### config.mk
export PLATFORM = asap7
export DESIGN_NAME = cont_bcd_mod_n
export DESIGN_NICKNAME = d
export VERILOG_FILES = /design/src/rtl/cont_bcd_mod_n.sv
export SDC_FILE = /design/constraint.sdc
export NUM_CORES = 1
export LEC_CHECK = 0
export BUFFER_PORTS_ARGS = -buffer_cell BUFx4_ASAP7_75t_R
export CELL_PAD_IN_SITES_DETAIL_PLACEMENT = 1
export CELL_PAD_IN_SITES_GLOBAL_PLACEMENT = 2
export CORE_MARGIN = 0.5
export CORE_UTILIZATION = 25
export CORNER = BC
export CTS_CLUSTER_DIAMETER = 50
export DETAILED_ROUTE_END_ITERATION = 16
export GPL_ROUTABILITY_DRIVEN = 0
export PLACE_DENSITY_LB_ADDON = 0.1
export SYNTH_ARGS = -nofsm -noshare
export SYNTH_HDL_FRONTEND = slang
export SYNTH_SLANG_ARGS = --single-unit
export TNS_END_PERCENT = 1
### constraint.sdc
# times in ps, capacitances in fF
create_clock -name clk -period 240 [get_ports clk]
set_clock_uncertainty 5 [all_clocks]
set_input_delay 24 -clock clk [delete_from_list [all_inputs] [get_ports clk]]
set_output_delay 24 -clock clk [all_outputs]
set_load 2 [all_outputs]
### src/rtl/cont_bcd_mod_n.sv
// Multi-digit modulo-N up/down counter with parallel load, terminal count and wrap pulse.
// Each digit is a 4-bit field; digit 0 sits in the low nibble.
module cont_bcd_mod_n #(
  parameter int DIGITS = 2,
  parameter int MODULO = 10
) (
  input  logic                  clk,
  input  logic                  rst,
  input  logic                  en,
  input  logic                  up,
  input  logic                  load,
  input  logic [4*DIGITS-1:0]   load_val,
  output logic [4*DIGITS-1:0]   q,
  output logic                  tc,
  output logic                  wrap,
  output logic                  load_err
);

  localparam logic [3:0] DMAX = 4'(MODULO - 1);
  localparam logic [4:0] DMOD = 5'(MODULO);

  logic [4*DIGITS-1:0] q_r;
  logic [4*DIGITS-1:0] q_next;
  logic [4*DIGITS-1:0] ld_q;
  logic [DIGITS-1:0]   step_up;
  logic [DIGITS-1:0]   step_dn;
  logic [DIGITS-1:0]   ld_bad;
  logic                run_max;
  logic                run_zero;
  logic                all_max;
  logic                all_zero;
  logic                wrap_r;
  logic                load_err_r;

  // Ripple carry/borrow: a digit steps when every lower digit sits at its rollover value.
  always_comb begin
    run_max  = 1'b1;
    run_zero = 1'b1;
    step_up  = '0;
    step_dn  = '0;
    for (int i = 0; i < DIGITS; i++) begin
      step_up[i] = run_max;
      step_dn[i] = run_zero;
      run_max    = run_max  & (q_r[4*i +: 4] == DMAX);
      run_zero   = run_zero & (q_r[4*i +: 4] == 4'd0);
    end
    all_max  = run_max;
    all_zero = run_zero;
  end

  // Out-of-range digits are treated as just past the top: up goes to 0, down goes to MODULO-1.
  always_comb begin
    q_next = q_r;
    for (int i = 0; i < DIGITS; i++) begin
      if (en) begin
        if (up && step_up[i]) begin
          q_next[4*i +: 4] = (q_r[4*i +: 4] >= DMAX) ? 4'd0 : q_r[4*i +: 4] + 4'd1;
        end else if (!up && step_dn[i]) begin
          q_next[4*i +: 4] = ((q_r[4*i +: 4] == 4'd0) || (q_r[4*i +: 4] > DMAX)) ?
                             DMAX : q_r[4*i +: 4] - 4'd1;
        end
      end
    end
  end

  always_comb begin
    ld_q   = '0;
    ld_bad = '0;
    for (int i = 0; i < DIGITS; i++) begin
      if ({1'b0, load_val[4*i +: 4]} < DMOD) begin
        ld_q[4*i +: 4] = load_val[4*i +: 4];
      end else begin
        ld_bad[i] = 1'b1;
      end
    end
  end

  assign tc = en & ~load & (up ? all_max : all_zero);

  // tc already excludes load, so it doubles as the wrap-about-to-happen condition.
  always_ff @(posedge clk) begin
    if (rst) begin
      q_r        <= '0;
      wrap_r     <= 1'b0;
      load_err_r <= 1'b0;
    end else if (load) begin
      q_r        <= ld_q;
      wrap_r     <= 1'b0;
      load_err_r <= |ld_bad;
    end else begin
      q_r        <= q_next;
      wrap_r     <= tc;
    end
  end

  assign q        = q_r;
  assign wrap     = wrap_r;
  assign load_err = load_err_r;

endmodule

==> results of run 1 <==
-- placed cells by master, fill, tap and decap left out, drive strengths merged --
master   n
AND2     5
AND3    12
AND4    11
AND5     1
AO21    14
AO221    3
AO32     3
AOI21    1
BUF     35
DFFHQN  10
INV     18
NAND2    7
NOR2     7
OA21     5
OA211    7
OA33     1
OAI21    2
OR2      1
OR3      5
OR4      2
OR5      1
XOR2     3
-- power by group --
| part | switching [mW] | total (mW) | internal (mW) |
|---|---|---|---|
| Clock | 0.0256 | 0.0524 | 0.0268 |
| Combinational | 0.0378 | 0.0815 | 0.0437 |
| Sequential | 0.00609 | 0.0740 | 0.0679 |
| Total | 0.0695 | 0.208 | 0.138 |
-- critical path, cell delays in order, from the launching register on --
cell and delay, ps:
DFFHQNx1 42, NAND2x1 13, OR4x1 33, NOR2x1 12
AND4x1 23, AO21x1 14, AND3x1 18, BUFx4 19
-- state kept, by name (all words and copies together) (netlist names) --
register,count
load_err,1
wrap,1
q,8
-- Yosys cell counts (3+ instances only) --
library cell | instances | share of area (%)
NOR2x1 | 7 | 4.4
INVx1 | 16 | 5.1
AND4x1 | 10 | 7.4
OA21x2 | 5 | 3.7
NAND2x1 | 7 | 4.4
AO221x1 | 3 | 3.2
BUFx2 | 4 | 2.1
OR3x1 | 5 | 3.2
AO21x1 | 14 | 8.9
AND2x2 | 5 | 3.2
XOR2x2 | 3 | 3.5
OA211x2 | 7 | 5.9
DFFHQNx1 | 10 | 21
AO32x1 | 3 | 2.5
AND3x1 | 12 | 7.6
-- metal layers --
| metal | vias up | part of all wire [%] | track usage, % |
|---|---|---|---|
| M1 | 515 | - | - |
| M2 | 692 | 42 | 15.3 |
| M3 | 59 | 50 | 13.9 |
| M4 | 17 | 5.2 | 1.69 |
| M5 | 0 | 3.0 | 2.14 |
| M6 | 0 | 0 | 0 |
| M7 | - | 0 | 0 |
-- through the flow --
| step | utilization (%) | cells |
|---|---|---|
| detailed placement | 32.4 | 202 |
| floorplan | - | 128 |
| CTS | 33.2 | 207 |
| finish | 33.3 | 208 |
| global placement | 32.4 | 202 |
| global route | 33.3 | 208 |
-- worst max-delay path by stage --
stage	from	end	slack [ps]	cells after the start
after floorplan	q[2]$_SDFFE_PP0P_	q[6]$_SDFFE_PP0P_	32	7
after global placement	up	tc	32	8
after detailed placement	up	q[6]$_SDFFE_PP0P_	30	8
after CTS	q[2]$_SDFFE_PP0P_	tc	2	7
after global routing	q[2]$_SDFFE_PP0P_	tc	-0.9	7
final	q[2]$_SDFFE_PP0P_	tc	6	7
-- layout make-up --
type / count / share of cell area [%]
Inverter: 18 / 4.74
Clock buffer: 4 / 1.88
Timing Repair Buffer: 31 / 17.1
Tap cell: 54 / 8.82
Sequential cell: 10 / 16.3
Multi-Input combinational cell: 91 / 51.1
-- cell families (layout without fill, tap and decap cells) --
kind of cell	after synthesis	count (layout)
buffers and inverters	27	53
AOI/OAI and AO/OA	36	36
DFF	10	10
xor gates and xnor gates	3	3
and+or+nand+nor	52	52
-- what timing repair did --
item | in CTS | in global routing
pin swaps | 0 | 1
resized for setup | 0 | 0
setup endpoints to repair | 1 | 1
setup buffers | 1 | 1
==> impl_metrics.csv, run 1 <==
group,metric,value,unit
outcome,outcome,"completed",
logic_synthesis,synth_cell_types,28,
cells_and_area,finish.instance_area,17.8,um^2
critical_path,data_arrival_time_of_the_critical_path,205,ps
route,route.vias.total,1283,
cells_and_area,layout-area-overhead-vs-synth,29.7,%
grt,first_global_vias,1282,
grt,track_usage,6.83,%
critical_path,regToRegStartpoint,"q[2]$_SDFFE_PP0P_",
grt,largest_net_degree_at_the_start_of_global_routing,16,
critical_path,reg2reg_setup_slack,22,ps
timing,slew_headroom,81.8,%
floorplanning,core-area,53.5,um^2
logic_synthesis,postSynthCellCount,128,
logic_synthesis,adder_and_majority_cell_fraction_of_the_synthesized_area,0,%
floorplanning,die_height,8.42,um
cells_and_area,layout.nets,168,
timing,timing.hold.ws,2.22,ps
route,drt-vias-per-instance,6.17,
cells_and_area,num_antenna_cells,0,
cells_and_area,number_of_filler_instances_in_the_final_layout,344,
floorplanning,num_io_pins,24,
clock_network,clk_transition_reported_paths,16,ps
route,routed_wire_length_on_m4,19,um
floorplanning,chipWidth,8.42,um
logic_synthesis,synth-seq-cells,10,
timing,timing.final.hold_violations,0,
clock_network,cts_hold_repair.buffers,0,
grt,grt_overflow,0,
clock_network,tritoncts_clock_tree,"done",
cells_and_area,seq_area,2.92,um^2
run,max_cap_violations,0,
place,area_after_detailed_placement,17.3,um^2
route,wl_m2,152,um
timing,timing.final.ws_setup,5.66,ps
logic_synthesis,async_flop_share,0,%
min_path,worst_hold_path.endpoint,"q[3]$_SDFFE_PP0P_",
route,post_drt_antenna_nets,0,
timing,layout_worst_path_cycle_share,97.6,%
floorplanning,fp-row-count,27,
logic_synthesis,synth-compound-area-share,27.9,%
logic_synthesis,synth-simple-area-share,35.0,%
clock_network,cts_max_path_buffers,2,
cells_and_area,multiInputGateArea,9.13,um^2
timing,slew_violations,0,
critical_path,worst-setup-path-type,"reg2out",
route,drt_first_pass_iters,2,
power_and_ir_drop,static_leakage,11.5,nW
logic_synthesis,synth.cell_area,13.8,um^2
route,remaining_drc_errors,0,
critical_path,crit-reg2reg-capture,"q[6]$_SDFFE_PP0P_",
clock_network,worstSkewPairLatency,30,ps
min_path,min-delay-path-class,"in2reg",
logic_synthesis,post_synth_xor_area_fraction,3.50,%
logic_synthesis,postSynth.topFlopCell,"DFFHQNx1",
grt,grt_first_pass_wirelength,595,um
clock_network,number_of_sinks_handled_by_clock_tree_synthesis,10,
logic_synthesis,yosysWarningCount,1,
critical_path,cp_data_required_time,211,ps
place,place_hpwl,273,um
timing,setup_violations,0,
cells_and_area,layout-drive-gt1-share,39.0,%
critical_path,critical_path.endpoint_type,"output pin",
critical_path,setup.worst_path.start_class,"flop",
clock_network,tritoncts.num_buffers,3,
timing,worst_slew_pin_slew,58.3,ps
timing,period_needed,234,ps
logic_synthesis,synth_sequential_area_ratio,21.2,%
power_and_ir_drop,ir_worst_vdd,2.47,mV
logic_synthesis,combinational_family_with_the_most_area_after_synthesis,"simple AND/OR/NAND/NOR gates",
floorplanning,initial_util,25.7,%
clock_network,cts.root.buffer_cell,"BUFx2",
route,drt_iter0_markers,16,
timing,setup_total_negative_slack,0,ps
power_and_ir_drop,power.density,11600,nW/um^2
power_and_ir_drop,fin_total_pwr,0.208,mW
route,wl,363,um
clock_network,cts_max_level,1,
place,dpl_worst_slack,30.0,ps
route,routed_wire_length_per_instance,1.75,um
min_path,timing.hold.worst.start,"rst",
critical_path,crit_fanout,3,
logic_synthesis,post_synth.cell_area_avg,0.108,um^2
critical_path,worst_r2r_path_depth,8,
floorplanning,design.die.area,70.9,um^2
min_path,worst_hold_path.num_cells,2,
timing,fmaxAchievable,4.27,GHz
place,portBuffers,23,
route,m3RoutedLength,180,um
logic_synthesis,synth_fp_nets,141,
No activity file was read; power rests on OpenSTA's default activity.
==> inputs of run 2 (changes only) <==
Settings changed: ABC_AREA from default to 1, GPL_TIMING_DRIVEN from default to 0.
==> impl_metrics.csv, run 2 <==
group,metric,value,unit
outcome,outcome,"completed",
clock_network,cts_max_level,1,
floorplanning,fp-row-count,28,
timing,timing.hold.ws,3.54,ps
critical_path,setup.worst_path.start_class,"flop",
timing,worst_slew_pin_slew,63.9,ps
clock_network,cts_hold_repair.buffers,0,
cells_and_area,largest_register_ff_count,8,
logic_synthesis,synth.cell_area,15.2,um^2
cells_and_area,finish.instance_area,19.2,um^2
critical_path,regToRegStartpoint,"q[2]$_SDFFE_PP0P_",
cells_and_area,seq_area,2.93,um^2
grt,largest_net_degree_at_the_start_of_global_routing,11,
floorplanning,chipWidth,8.79,um
logic_synthesis,synth_cell_types,26,
cells_and_area,multiInputGateArea,10.8,um^2
cells_and_area,layout-drive-gt1-share,33.5,%
logic_synthesis,synth_sequential_area_ratio,19.2,%
logic_synthesis,postSynth.topFlopCell,"DFFHQNx1",
route,post_drt_antenna_nets,0,
clock_network,cts.root.buffer_cell,"BUFx2",
logic_synthesis,synth_area_leaders,"DFFHQNx1 (19%), AOI21x1 (14%), OAI21x1 (12%)",
place,area_after_detailed_placement,18.9,um^2
logic_synthesis,synth_top_cell_area_share,19.2,%
clock_network,cts_max_path_buffers,2,
route,drt_first_pass_iters,2,
clock_network,number_of_sinks_handled_by_clock_tree_synthesis,10,
cells_and_area,num_antenna_cells,0,
clock_network,worstSkewPairLatency,29,ps
logic_synthesis,post_synth.cell_area_avg,0.113,um^2
logic_synthesis,synth_common_cells,"AOI21x1 (18), INVx1 (17), NOR2x1 (17), OAI21x1 (16), NAND2x1 (13)",
floorplanning,num_io_pins,24,
critical_path,crit_fanout,5,
logic_synthesis,post-synth-top-area-cell,"DFFHQNx1",
floorplanning,core-area,58.4,um^2
timing,setup_repair_after_global_routing_missed_its_margin,"no",
route,remaining_drc_errors,0,
timing,period_needed,225,ps
critical_path,data_arrival_time_of_the_critical_path,196,ps
power_and_ir_drop,ir_worst_vdd,1.44,mV
critical_path,crit_path_top_delay_cell,"DFFHQNx2",
power_and_ir_drop,static_leakage,11.0,nW
cells_and_area,layout_common_cells,"BUFx4 (20), AOI21x1 (18), INVx1 (17), NOR2x1 (17), OAI21x1 (16)",
floorplanning,die_height,8.79,um
timing,setup_total_negative_slack,0,ps
min_path,timing.hold.worst.start,"rst",
place,portBuffers,20,
route,wl,332,um
min_path,worst_hold_path.endpoint,"q[3]$_SDFFE_PP0P_",
run,max_cap_violations,0,
cells_and_area,layout.nets,173,
critical_path,timing.critical_path.cells,"NAND2x2 > NOR2x2 > NAND2x1 > NOR3x1 > OAI21x1 > INVx1 > BUFx4",
grt,track_usage,5.73,%
min_path,min-delay-path-class,"in2reg",
grt,grt_first_pass_wirelength,549,um
logic_synthesis,async_flop_share,0,%
cells_and_area,finish.cell_count_without_fillers,214,
cells_and_area,layout-area-overhead-vs-synth,26.3,%
route,route.vias.total,1130,
timing,fmaxAchievable,4.44,GHz
min_path,worst_hold_path.num_cells,2,
logic_synthesis,synth_fp_nets,147,
grt,grt_overflow,0,
timing,timing.final.ws_setup,14.8,ps
logic_synthesis,count_leader_synth,"AOI21x1",
cells_and_area,final_common_cell,"BUFx4",
route,drt-vias-per-instance,5.28,
timing,layout_worst_path_cycle_share,93.8,%
cells_and_area,number_of_filler_instances_in_the_final_layout,364,
clock_network,tritoncts.num_buffers,3,
critical_path,reg2reg_setup_slack,58,ps
place,post-place-cells,210,
timing,timing.final.hold_violations,0,
floorplanning,design.die.area,77.3,um^2
clock_network,tritoncts_clock_tree,"done",
logic_synthesis,yosysWarningCount,1,
place,dpl_worst_slack,28.9,ps
route,drt_iter0_markers,11,
logic_synthesis,synth-seq-cells,10,
power_and_ir_drop,fin_total_pwr,0.235,mW
route,routed_wire_length_per_instance,1.55,um
critical_path,slowest_delay,57,ps
grt,first_global_vias,1193,
critical_path,worst_r2r_path_depth,6,
place,place_hpwl,278,um
critical_path,cp_data_required_time,211,ps
clock_network,clk_transition_reported_paths,15,ps
timing,slew_violations,0,
cells_and_area,finish.utilization,32.8,%
critical_path,critical_path.endpoint_type,"output pin",
power_and_ir_drop,power.density,12200,nW/um^2
floorplanning,initial_util,26.0,%
timing,slew_headroom,80.0,%
critical_path,crit-reg2reg-capture,"q[7]$_SDFFE_PP0P_",
critical_path,worst-setup-path-type,"reg2out",
timing,setup_violations,0,
logic_synthesis,postSynthCellCount,134,
## run 2: changes by cell type after synthesis, moves of 3 or more
cell     before  now
AND3x1       12    4
NAND2x2       0    3
AND4x1       10    0
NOR2x1        7   17
OR3x1         5    0
OAI21x1       2   16
AO221x1       3    0
AO21x1       14    2
AOI21x1       1   18
NAND2x1       7   13
OA211x2       7    0
## run 2: how the worst max path moves through the flow
stage | cells after the start | from | to
6_report | 7 | q[1]$_SDFFE_PP0P_ | tc
5_1_grt | 7 | q[1]$_SDFFE_PP0P_ | tc
4_1_cts | 7 | q[1]$_SDFFE_PP0P_ | tc
3_5_place_dp | 7 | q[1]$_SDFFE_PP0P_ | tc
3_3_place_gp | 7 | q[1]$_SDFFE_PP0P_ | tc
2_1_floorplan | 6 | q[1]$_SDFFE_PP0P_ | tc
## run 2: power by group
group | total [mW] | leakage [nW] | internal, mW | switching [mW]
clock | 0.0394 | 0.130 | 0.0169 | 0.0225
sequential | 0.0763 | 1.66 | 0.0700 | 0.00635
combinational | 0.119 | 9.23 | 0.0508 | 0.0681
## run 2: logic make-up (layout without fill, tap and decap cells)
group           Yosys count  after routing  synth area share (%)
xor+xnor                  4              4                  4.23
compound gates           44             44                  33.7
flops                    10             10                  19.2
simple gates             51             51                  33.4
buf+inv                  25             49                  9.41
## run 2: layer usage
layer,global-route usage [%],routed length (um)
M2,14.6,163
M3,10.2,147
M4,1.40,11
M5,1.68,11
M6,0,0
M7,0,0
## run 2: what timing repair did
action                                  in CTS  in global routing
gates cloned                                 0                  0
pin swaps                                    0                  1
setup buffers                                0                  1
endpoints found under the setup margin       1                  1
resized for setup                            1                  0
## run 2: final cells by class
type	count	area share [%]
multi-input cells	99	56.5
flip-flops and latches	10	15.3
repair buffers	21	11.1
well taps	56	8.52
inverters	20	4.87
plain buffers	5	2.59
clock buffers	3	1.14
## run 2: critical path, delay by kind of cell, from the launching register on
kind | cells | cell delay (ps)
flip-flops | 1 | 57
buffers and inverters | 2 | 26
AND/OR/NAND/NOR | 4 | 67
AO/OA/AOI/OAI | 1 | 14
